<file path="config.mk">
export PLATFORM = asap7
export DESIGN_NAME = ff_write_arbiter_flat
export DESIGN_NICKNAME = d
export VERILOG_FILES = /design/src/rtl/ff_write_arbiter_pkg.sv /design/src/rtl/ff_write_arbiter_if.sv /design/src/rtl/ff_enable_reg.sv /design/src/rtl/ff_write_arbiter.sv /design/src/flat_wrapper.sv
export SDC_FILE = /design/constraint.sdc
export NUM_CORES = 1
export LEC_CHECK = 0
export BUFFER_PORTS_ARGS = -buffer_cell BUFx2_ASAP7_75t_R
export CORE_MARGIN = 2
export CORE_UTILIZATION = 48
export CORNER = BC
export DETAILED_ROUTE_END_ITERATION = 8
export PLACE_DENSITY_LB_ADDON = 0.15
export SETUP_SLACK_MARGIN = 40.0
export SKIP_LAST_GASP = 1
export SLEW_MARGIN = 0
export SYNTH_ARGS = -nofsm -noshare
export SYNTH_HDL_FRONTEND = slang
export SYNTH_SLANG_ARGS = --single-unit
</file>
<file path="constraint.sdc">
# times in ps, capacitances in fF
create_clock -name clock -period 200 [get_ports clock]
set_clock_uncertainty 20 [all_clocks]
set_input_delay 40 -clock clock [delete_from_list [all_inputs] [get_ports clock]]
set_output_delay 40 -clock clock [all_outputs]
set_load 2 [all_outputs]
</file>
<file path="src/rtl/ff_write_arbiter_pkg.sv">
// Shared definitions for the enable flip-flop write arbiter.
//   state_t      : arbiter state encoding (2'd3 is unused and recovers to IDLE)
//   DEF_*        : default parameter values for NREQ / WIDTH / CNTW
//   MAX_NREQ     : largest supported requester count
//   rr_pick()    : round-robin winner search starting at a pointer
package ff_write_arbiter_pkg;

  typedef enum logic [1:0] {
    ST_IDLE  = 2'd0,
    ST_GRANT = 2'd1,
    ST_ACK   = 2'd2
  } state_t;

  localparam int DEF_NREQ  = 4;
  localparam int DEF_WIDTH = 4;
  localparam int DEF_CNTW  = 8;
  localparam int MAX_NREQ  = 8;

  // First set bit of req[nreq-1:0] found by scanning ptr, ptr+1, ... wrapping
  // at nreq. ptr must be below nreq. Returns 0 when no bit is set; callers
  // qualify the result with |req.
  function automatic logic [2:0] rr_pick(input logic [MAX_NREQ-1:0] req,
                                         input logic [2:0] ptr,
                                         input logic [3:0] nreq);
    logic [2:0] idx;
    logic       found;
    logic [3:0] sum;
    logic [2:0] pos;
    idx   = '0;
    found = 1'b0;
    for (int k = 0; k < MAX_NREQ; k++) begin
      // ptr and k are both below nreq, so a single subtraction wraps the sum.
      sum = {1'b0, ptr} + 4'(k);
      if (sum >= nreq) begin
        sum = sum - nreq;
      end
      pos = sum[2:0];
      if ((4'(k) < nreq) && !found && req[pos]) begin
        idx   = pos;
        found = 1'b1;
      end
    end
    return idx;
  endfunction

endpackage

</file>
<file path="src/rtl/ff_write_arbiter_if.sv">
// Requester-side handshake bundle for the write arbiter.
//   req  : per-requester level request, held until ack or abandon
//   data : flattened write data, requester i on [i*WIDTH +: WIDTH]
//   gnt  : one-hot grant (registered)
//   ack  : one-cycle pulse when the granted data has been stored
// Modports: master = requester side, slave = arbiter side.
interface ff_write_arbiter_if #(
  parameter int NREQ  = 4,
  parameter int WIDTH = 4
);
  logic [NREQ-1:0]       req;
  logic [NREQ*WIDTH-1:0] data;
  logic [NREQ-1:0]       gnt;
  logic                  ack;

  modport master (output req, output data, input gnt, input ack);
  modport slave  (input req, input data, output gnt, output ack);
endinterface

</file>
<file path="src/rtl/ff_enable_reg.sv">
// WIDTH-bit D flip-flop with load enable.
//   clock : rising-edge clock
//   reset : asynchronous active-low clear
//   en    : load d into q on the next rising edge
//   d     : data in
//   q     : stored value
module ff_enable_reg #(
  parameter int WIDTH = 4
) (
  input  logic             clock,
  input  logic             reset,
  input  logic             en,
  input  logic [WIDTH-1:0] d,
  output logic [WIDTH-1:0] q
);

  always_ff @(posedge clock or negedge reset) begin
    if (!reset) begin
      q <= '0;
    end else if (en) begin
      q <= d;
    end
  end

endmodule

</file>
<file path="src/rtl/ff_write_arbiter.sv">
// Round-robin arbiter sequencing NREQ requesters onto one enable flip-flop
// register. Each transaction is IDLE (arbitrate) -> GRANT (write) -> ACK.
//   clock    : rising-edge clock
//   reset    : asynchronous active-low reset
//   bus      : requester handshake (req/data in, gnt/ack out)
//   owner    : index of the last requester whose write completed
//   busy     : high while in GRANT or ACK
//   q        : stored register value
//   wr_count : completed writes, wrapping modulo 2^CNTW
module ff_write_arbiter
  import ff_write_arbiter_pkg::*;
#(
  parameter int NREQ  = DEF_NREQ,
  parameter int WIDTH = DEF_WIDTH,
  parameter int CNTW  = DEF_CNTW,
  localparam int IW   = $clog2(NREQ)
) (
  input  logic              clock,
  input  logic              reset,
  ff_write_arbiter_if.slave bus,
  output logic [IW-1:0]     owner,
  output logic              busy,
  output logic [WIDTH-1:0]  q,
  output logic [CNTW-1:0]   wr_count
);

  state_t            state_reg;
  logic [IW-1:0]     ptr_reg;
  logic [IW-1:0]     win_reg;
  logic [NREQ-1:0]   gnt_reg;
  logic              ack_reg;
  logic              busy_reg;
  logic [IW-1:0]     owner_reg;
  logic [CNTW-1:0]   cnt_reg;

  logic [IW-1:0]     pick_idx;
  logic [IW-1:0]     ptr_next;
  logic              wr_en;
  logic [WIDTH-1:0]  wr_d;

  assign pick_idx = IW'(rr_pick(8'(bus.req), 3'(ptr_reg), 4'(NREQ)));
  assign ptr_next = (win_reg == IW'(NREQ - 1)) ? '0 : win_reg + 1'b1;

  // The register loads only while the granted requester still holds req;
  // dropping req in GRANT abandons the transaction with q untouched.
  assign wr_en = (state_reg == ST_GRANT) && bus.req[win_reg];
  assign wr_d  = bus.data[win_reg*WIDTH +: WIDTH];

  always_ff @(posedge clock or negedge reset) begin
    if (!reset) begin
      state_reg <= ST_IDLE;
      ptr_reg   <= '0;
      win_reg   <= '0;
      gnt_reg   <= '0;
      ack_reg   <= 1'b0;
      busy_reg  <= 1'b0;
      owner_reg <= '0;
      cnt_reg   <= '0;
    end else begin
      case (state_reg)
        ST_IDLE: begin
          if (|bus.req) begin
            state_reg <= ST_GRANT;
            win_reg   <= pick_idx;
            gnt_reg   <= NREQ'(1) << pick_idx;
            busy_reg  <= 1'b1;
          end else begin
            gnt_reg   <= '0;
          end
        end
        ST_GRANT: begin
          if (wr_en) begin
            state_reg <= ST_ACK;
            owner_reg <= win_reg;
            cnt_reg   <= cnt_reg + 1'b1;
            ptr_reg   <= ptr_next;
            ack_reg   <= 1'b1;
          end else begin
            // Abandon: pointer stays, so the next search restarts from it.
            state_reg <= ST_IDLE;
            gnt_reg   <= '0;
            busy_reg  <= 1'b0;
          end
        end
        ST_ACK: begin
          state_reg <= ST_IDLE;
          gnt_reg   <= '0;
          ack_reg   <= 1'b0;
          busy_reg  <= 1'b0;
        end
        default: begin
          state_reg <= ST_IDLE;
          gnt_reg   <= '0;
          ack_reg   <= 1'b0;
          busy_reg  <= 1'b0;
        end
      endcase
    end
  end

  ff_enable_reg #(
    .WIDTH (WIDTH)
  ) u_reg (
    .clock (clock),
    .reset (reset),
    .en    (wr_en),
    .d     (wr_d),
    .q     (q)
  );

  assign bus.gnt  = gnt_reg;
  assign bus.ack  = ack_reg;
  assign busy     = busy_reg;
  assign owner    = owner_reg;
  assign wr_count = cnt_reg;

endmodule

</file>
<file path="src/flat_wrapper.sv">
// flat-port wrapper written by rule: the top's interface ports become plain ports
module ff_write_arbiter_flat import ff_write_arbiter_pkg::*;
#(
  parameter int NREQ  = DEF_NREQ,
  parameter int WIDTH = DEF_WIDTH,
  parameter int CNTW  = DEF_CNTW,
  localparam int IW   = $clog2(NREQ)
)
  (clock, reset, owner, busy, q, wr_count, bus_req, bus_data, bus_gnt, bus_ack);
  ff_write_arbiter_if #(.NREQ(NREQ), .WIDTH(WIDTH)) bus_i ();
  input  logic clock;
  input  logic reset;
  output logic [IW-1:0] owner;
  output logic busy;
  output logic [WIDTH-1:0] q;
  output logic [CNTW-1:0] wr_count;
  input wire logic [$bits(bus_i.req)-1:0] bus_req;
  input wire logic [$bits(bus_i.data)-1:0] bus_data;
  output wire logic [$bits(bus_i.gnt)-1:0] bus_gnt;
  output wire logic [$bits(bus_i.ack)-1:0] bus_ack;
  assign bus_i.req = bus_req;
  assign bus_i.data = bus_data;
  assign bus_gnt = bus_i.gnt;
  assign bus_ack = bus_i.ack;
  ff_write_arbiter #(.NREQ(NREQ), .WIDTH(WIDTH), .CNTW(CNTW)) u_core (.clock(clock), .reset(reset), .bus(bus_i), .owner(owner), .busy(busy), .q(q), .wr_count(wr_count));
endmodule
</file>
== Word-level counts from Yosys, hierarchy flattened ==
Index checks and enable logic that the tools add are counted.

* Bits in registers: 26
* Bits in latches: 0
* Bits in writable memories: 0
* ROM bits: 0
* Bits of input ports: 22
* Output and inout port bits: 20
* Word-level logic and storage cells: 81
* Memories kept: 0

* Add/subtract/negate cells: 9
* Multiply operators: 0
* Div/mod/pow operators: 0
* $lt $le $gt $ge: 9
* Eq/ne operators: 5
* Shift operators: 2
* Mux-type cells: 33
* Bitwise operators: 1
* Reductions and logical operators: 13

{| class="wikitable"
|+ Operator list
! operator !! number
|-
| $lt 3x4->1 const B || 4
|-
| $shiftx 16x5->4 || 1
|-
| $mux 2 || 7
|-
| $bmux 1 s3 || 4
|-
| $ge 4x3->1 const B || 3
|-
| $mux 3 || 4
|-
| $mux 1 || 11
|-
| $sub 3x3->3 const B || 3
|-
| $add 8x1->8 const B || 1
|-
| $mux 4 || 2
|-
| $pmux 4 s2 || 1
|-
| $reduce_and 2->1 || 4
|-
| $add 2x2->3 const B || 2
|-
| $logic_and 1x1->1 || 4
|-
| $ne 2x2->1 const B || 2
|-
| $pmux 1 s2 || 2
|-
| $pmux 2 s2 || 1
|-
| $reduce_or 4->1 || 1
|-
| $shl 1x2->4 const A || 1
|-
| $add 2x1->3 const B || 1
|-
| $ge 2x3->1 const B || 1
|-
| $logic_not 1->1 || 3
|-
| $lt 2x3->1 const B || 1
|-
| $sub 2x3->3 const B || 1
|-
| other kinds (7) || 7
|}

== Logic depth before layout (Yosys ltp) ==
Gate-level depths: netlist of run 1.

* Depth in word-level cells: 17
* Gate-level depth with buffers: 8
* Depth with buffers taken out: 6

== By module ==
A second synthesis of run 1 with hierarchy kept.

* Cells, all modules: 151
* Area total of the unflattened synthesis: 21.228 sq um

{| class="wikitable"
|+ By module, submodules not included
! module !! times used !! cells an instance !! area an instance (sq um) !! sequential area each (sq um)
|-
| ff_write_arbiter || 1 || 133 || 18.590 || 8.340
|-
| ff_enable_reg || 1 || 18 || 2.639 || 1.516
|}

== Worst setup path before layout of run 1 ==
No wires, ideal clock.

* Kind: register -> register
* Start: reg u_core.win_reg[0]
* End: reg u_core.u_reg.q[1]
* Setup time: 5.3 ps
* Data arrival time: 187.5 ps
* Data required time: 174.7 ps
* Setup slack: -12.7 ps
* Cell stages (with the launch flop): 8
* Path buffers: 1
* Clock period less this slack: 212.7 ps
* Cells stage by stage: DFFASRHQNx1 > AND2x2 > AO21x1 > AOI22x1 > INVx2 > BUFx6f > OA211x2 > AO21x2

* Word-level cells in the longest chain between the ends: 3
* Elaborated cells on any way between the ends: 4
* Those cells by class: shift: 1; mux: 2; reduce/logical: 1

{| class="wikitable"
|+ Ends and longest elaborated chain
! element !! RTL line !! RTL
|-
| from (decl) || ff_write_arbiter.sv:29 || <nowiki>logic [IW-1:0] win_reg;</nowiki>
|-
| from (signal assigned) || ff_write_arbiter.sv:64 || <nowiki>win_reg <= pick_idx;</nowiki>
|-
| parallel branches: the longest is 3 deep, another holds $shiftx 16x5->4 || - ||
|-
| to (signal assigned) || ff_enable_reg.sv:19 || <nowiki>q <= '0;</nowiki>
|-
| to (signal assigned) || ff_enable_reg.sv:21 || <nowiki>q <= d;</nowiki>
|-
| to (decl) || ff_enable_reg.sv:14 || <nowiki>output logic [WIDTH-1:0] q</nowiki>
|}

Parallel ways; which one is timed is not known. The select of a mux whose other input is x is not followed.
A chain may end at the register's enable or synchronous reset.

== Final worst setup path of run 1 ==
* Start: reg u_core.win_reg[0]
* End: reg u_core.cnt_reg[2], in the netlist u_core.wr_count[2]

* Word-level cells in the longest chain between the ends: 4

{| class="wikitable"
|+ Ends and longest elaborated chain
! element !! RTL line !! RTL
|-
| $bmux 1 s2 || ff_write_arbiter.sv:46 || <nowiki>assign wr_en = (state_reg == ST_GRANT) && bus.req[win_reg];</nowiki>
|-
| $mux 1 (implied by the code) || ff_write_arbiter.sv:46 ||
|-
| $logic_and 1x1->1 || ff_write_arbiter.sv:46 ||
|-
| $reduce_and 2->1 (no source line) || - ||
|-
| to (signal assigned) || ff_write_arbiter.sv:75 || <nowiki>cnt_reg <= cnt_reg + 1'b1;</nowiki>
|-
| to (decl) || ff_write_arbiter.sv:34 || <nowiki>logic [CNTW-1:0] cnt_reg;</nowiki>
|}

No other way between the ends. The select of a mux whose other input is x is not followed.

==> reports/results.txt, run 1 <==
DP Worst Slack = -5.23 ps
Final Cell Area = 30.4 µm²
Comb pwr share = 65.6%
crit-path leading delay family = flip-flops
Slew @ Worst Pin = 88.6 ps
Hold Crit Class = primary input to asynchronous set/reset pin
max reg flops = 8
CP peak stage delay = 58 ps
violated checks = setup timing
core area = 39.9 µm²
Slew headroom = 72.3%
CP Class = flip-flop to flip-flop
sw frac = 36.0%
commonest non-fill, non-tap cell in the layout = BUFx3
main combinational cell family by area after synthesis = compound AO/OA/AOI/OAI gates
CTS Sinks = 26
first-pass GRT wire length = 766 µm
Buf/Inv on CP = 1
Final setup violation count = 9
Final Slew Violations = 0
xor/xnor share of the synthesized area = 5.55%
clock root cell = BUFx2
num rows = 23
CP Launch Type = flip-flop
Final WS setup = -6.14 ps
Compound-Gate Fraction of Synth Area = 21.9%
worst-path maximum fanout = 8
Max Root-Sink Buffers = 2
Via Count = 1671
NetSw = 0.000469 W
Synth area leader = DFFASRHQNx1
Nets = 280
fraction of layout cells with a size suffix above 1 = 52.1%
number of diodes = 0
largest net degree at the start of global routing = 27
Synth Cell Area = 20.2 µm²
WL/cell = 1.62 µm
DP Wirelength = 362 µm
Worst-Skew Late Latency = 37 ps
CP required = 206 ps
status = finished with violations
Cell Int Power = 0.000835 W
Final Util = 76.2%
crit share post-route = 103%
CP cell instances = AND2x2, AO21x1, AOI22x1, BUFx6f, OR3x1, XNOR2x2
Tmin final = 206 ps
htree depth = 1
RD Place Congestion = 0.515
area post-placement = 26.4 µm²
DR iter-0 viols = 16
number of port buffers = 41
Ys Warns = 1
share of the synthesized area in the top cell type = 48.7%
CTS tree = done
average size of a mapped cell = 0.143 µm²
die area = 110 µm²
Flop pwr share = 27.8%
Area Overhead vs Synth = 50.3%
Clk network pwr share = 6.5%
DRT Wirelength = 491 µm
MaxCap Viol Count = 0
DR DRC count = 0
CP Capture Type = flip-flop
WHS = 9.26 ps
die width = 10.5 µm
synthesized instance count = 142
count of final hold-check violations = 0
die height = 10.5 µm
simple-gate portion of the synthesized area = 14.8%
LEAKAGE = 16.8 nW
most frequent cells in the layout = BUFx3, BUFx2, DFFASRHQNx1, TIEHIx1, INVx1
post-synthesis cell type count = 26
Fmax achieved = 4.85 GHz
Top Ports = 42
Via density = 5.51
number of global-route vias before repair = 1663
Clock Pin Slew Worst Setup and Hold Paths = 33 ps
Initial Utilization = 50.7%
Final ANT Viol Nets = 0
Congestion Overflow GR = 0
sequential share of the synthesized area = 48.7%
VDD IR max = 0.0149 V
Slowest cell on crit path = DFFASRHQNx1
crit path DAT = 212 ps
power density cells = 42900 nW/µm²
count of state elements after synthesis = 26
fraction of the mapped netlist area in adder cells = 0%
RSZ-0062 raised after global routing = yes
top post-synthesis cells by area = DFFASRHQNx1, AO21x1, AND2x2, INVx1, XNOR2x2
cts bufs inserted = 3
First-pass DRT Iterations = 4
Overall Global Routing Usage = 5.21%
[cell type report]
cell class                 count  area, µm²
sequential                    26       9.86
fill                         200       9.49
multi-input combinational     81       8.62
timing repair buffer          90       7.77
inverter                      30       1.40
tap                           46       1.34
tie                           26       1.14
clock buffer                   3      0.219
clock inverter                 1     0.0729
[worst reg2reg max path, stage by stage (launching register included)]
cell and delay [ps]:
DFFASRHQNx1 58, AND2x2 23, AO21x1 19, AOI22x1 19, BUFx6f 19, OR3x1 15
XNOR2x2 22
[layer usage]
metal  wire (µm)  global-route usage, %  share of wire (%)
M2           162                   9.62                 33
M3           261                   11.7                 53
M4            37                   1.68                7.5
M5            30                   2.21                6.1
M6             0                      0                  0
M7             0                      0                  0
[per-stage QoR]
step	std cells	power, W	TNS [ps]
5_1_grt	303	0.00135	-83.9
6_report	303	0.00130	-23.9
4_1_cts	293	0.00125	-17.4
3_5_place_dp	263	0.00100	-16.7
3_3_place_gp	263	0.000993	-4.70
2_1_floorplan	167	0.000830	-41.4
[worst paths after layout]
path,from,endpoint,slack (ps),cells after the start
worst max register to register,u_core.win_reg[0]$_DFFE_PN0P_,u_core.wr_count[2]$_DFFE_PN0P_,-6,6
worst min register to register,u_core.bus.gnt[3]$_DFFE_PN0P_,u_core.bus.gnt[3]$_DFFE_PN0P_,28,2
min in group clock,bus_req[3],u_core.bus.gnt[0]$_DFFE_PN0P_,11,4
worst max-delay path,u_core.win_reg[0]$_DFFE_PN0P_,u_core.wr_count[2]$_DFFE_PN0P_,-6,6
max in group asynchronous,reset,u_core.owner[0]$_DFFE_PN0P_,125,3
worst min-delay path,reset,u_core.u_reg.q[1]$_DFFE_PN0P_,9,3
[cells by family (layout without fill, tap and decap cells)]
kind of cell / count (synthesis) / count (layout)
buffers and inverters: 34 / 124
flip-flops: 26 / 26
XOR/XNOR: 7 / 7
other: 1 / 26
AND/OR/NAND/NOR: 33 / 33
AO/OA/AOI/OAI: 41 / 41
[Yosys cell counts, drive strengths merged]
| master | n |
|---|---|
| AND2 | 16 |
| AND3 | 2 |
| AO21 | 23 |
| AO22 | 1 |
| AO221 | 2 |
| AO32 | 2 |
| AOI21 | 1 |
| AOI22 | 5 |
| BUF | 4 |
| DFFASRHQN | 26 |
| INV | 30 |
| NAND2 | 1 |
| NAND3 | 1 |
| NOR2 | 1 |
| OA211 | 4 |
| OAI21 | 1 |
| OAI22 | 2 |
| OR2 | 5 |
| OR3 | 4 |
| OR4 | 3 |
| TIEHI | 1 |
| XNOR2 | 6 |
| XOR2 | 1 |
[power groups by stage]
stage	Clock [W]	Sequential, W	Combinational, W
after floorplan	0	0.000377	0.000453
after global placement	0	0.000377	0.000617
after detailed placement	0	0.000379	0.000624
after CTS	0.0000869	0.000361	0.000802
after global routing	0.0000914	0.000368	0.000892
final	0.0000854	0.000363	0.000856
[what timing repair did]
action | 4_1_cts | 5_1_grt
resized for setup | 25 | 2
setup endpoints to repair | 44 | 44
pin swaps | 10 | 3
hold buffers | 1 | 1
hold endpoints to repair | 26 | 2
setup buffers | 25 | 9
Power figures use the tool's default switching activity.
==> run 2: changes to the inputs <==
--- a/config.mk
+++ b/config.mk
@@ -6,8 +6,10 @@
 export NUM_CORES = 1
 export LEC_CHECK = 0
 export BUFFER_PORTS_ARGS = -buffer_cell BUFx2_ASAP7_75t_R
+export CELL_PAD_IN_SITES_DETAIL_PLACEMENT = 1
+export CELL_PAD_IN_SITES_GLOBAL_PLACEMENT = 1
 export CORE_MARGIN = 2
-export CORE_UTILIZATION = 48
+export CORE_UTILIZATION = 37
 export CORNER = BC
 export DETAILED_ROUTE_END_ITERATION = 8
 export PLACE_DENSITY_LB_ADDON = 0.15
==> reports/results.txt, run 2 (synthesis gave the netlist of run 1 again) <==
first-pass GRT wire length = 815 µm
fraction of layout cells with a size suffix above 1 = 50.0%
Overall Global Routing Usage = 4.94%
crit path DAT = 212 ps
Initial Utilization = 39.5%
Worst-Skew Late Latency = 39 ps
num rows = 26
CTS Sinks = 26
sequential cell area = 9.86 µm²
LEAKAGE = 15.9 nW
Nets = 271
Power Total = 0.00123 W
core area = 51.2 µm²
Tmin final = 202 ps
commonest non-fill, non-tap cell in the layout = BUFx3
Final ANT Viol Nets = 0
count of final hold-check violations = 0
CP cell instances = AND2x2, AO21x1, AOI22x1, BUFx6f, OR3x1, XNOR2x2
Final Slew Violations = 0
Multi-input gate area = 8.62 µm²
most frequent cells in the layout = BUFx3, INVx1, BUFx2, DFFASRHQNx1, TIEHIx1
Via Count = 1655
CTS tree = done
die width = 11.4 µm
WHS = 9.25 ps
Final Util = 57.9%
die height = 11.4 µm
largest net degree at the start of global routing = 27
Final setup violation count = 7
number of diodes = 0
power density cells = 41500 nW/µm²
Slew @ Worst Pin = 92.4 ps
WL/cell = 1.70 µm
violated checks = setup timing
setup TNS = -6.30 ps
cts bufs inserted = 3
CP Launch Type = flip-flop
DP Wirelength = 410 µm
CP peak stage delay = 56 ps
DR DRC count = 0
area post-placement = 27.0 µm²
status = finished with violations
VDD IR max = 0.00716 V
Via density = 5.52
number of global-route vias before repair = 1703
First-pass DRT Iterations = 4
CP Class = flip-flop to flip-flop
Final Cell Area = 29.7 µm²
CP required = 210 ps
die area = 130 µm²
worst-path maximum fanout = 8
Fmax achieved = 4.95 GHz
max reg flops = 8
Slowest cell on crit path = DFFASRHQNx1
RD Place Congestion = 0.553
htree depth = 1
clock root cell = BUFx2
Area Overhead vs Synth = 46.5%
Slew headroom = 71.1%
Congestion Overflow GR = 0
Max Root-Sink Buffers = 2
DR iter-0 viols = 41
Hold Crit Class = primary input to asynchronous set/reset pin
DRT Wirelength = 511 µm
number of port buffers = 41
Top Ports = 42
CP Capture Type = flip-flop
MaxCap Viol Count = 0
RSZ-0062 raised after global routing = yes
crit share post-route = 101%
Final WS setup = -1.90 ps
Clock Pin Slew Worst Setup and Hold Paths = 35 ps
filler cell count = 413
==> run 2: cell count changes in the layout (fill, tap and decap cells not counted) <==
cell    previous run  this run
BUFx3             63        56
BUFx6f             4         2
INVx1             25        26
INVx3              2         1
==> run 2: worst paths after layout <==
check / start / endpoint / slack [ps] / cells after the start
worst max-delay path: u_core.win_reg[0]$_DFFE_PN0P_ / u_core.wr_count[4]$_DFFE_PN0P_ / -2 / 6
min in group clock: bus_req[3] / u_core.bus.gnt[0]$_DFFE_PN0P_ / 11 / 4
worst max register to register: u_core.win_reg[0]$_DFFE_PN0P_ / u_core.wr_count[4]$_DFFE_PN0P_ / -2 / 6
max in group asynchronous: reset / u_core.ptr_reg[0]$_DFFE_PN0P_ / 125 / 3
worst min-delay path: reset / u_core.u_reg.q[3]$_DFFE_PN0P_ / 9 / 3
worst min register to register: u_core.bus.gnt[1]$_DFFE_PN0P_ / u_core.bus.gnt[1]$_DFFE_PN0P_ / 28 / 2
==> run 2: report_power, final <==
group,switching (W),internal [W]
registers,0.0000531,0.000309
clock network,0.0000634,0.0000237
logic,0.000335,0.000445
total,0.000452,0.000779
==> run 2: cell type report <==
type	count	area share (%)
Clock buffer	3	0.737
Sequential cell	26	33.2
Tap cell	52	5.11
Tie cell	26	3.83
Clock inverter	1	0.246
Timing Repair Buffer	81	23.2
Inverter	30	4.62
Multi-Input combinational cell	81	29.1
==> run 2: critical path, delay by kind of cell, from the launching register on <==
family	cells	cell delay (ps)
buf+inv	1	19
flops	1	56
compound gates	2	38
simple gates	2	37
xor+xnor	1	22
==> run 2: routing by layer <==
metal	wire, µm	GRT usage, %	vias up
M7	0	0	-
M4	35	1.71	33
M6	0	0	0
M1	-	-	650
M5	29	2.35	0
M3	278	10.9	78
M2	168	8.85	894
==> run 2: stage by stage <==
stage | setup slack (ps) | std cells
final | -1.90 | 300
after global routing | -5.42 | 300
after CTS | -1.14 | 293
after detailed placement | -1.54 | 273
after global placement | 1.56 | 273
after floorplan | -10.1 | 167
==> run 2: timing repair <==
action                                  CTS  global route
hold buffers                              1             1
gates resized for setup                  21             1
pin swaps                                 6             3
endpoints found under the setup margin   45            44
hold endpoints to repair                 26             4
setup buffers                            15             6
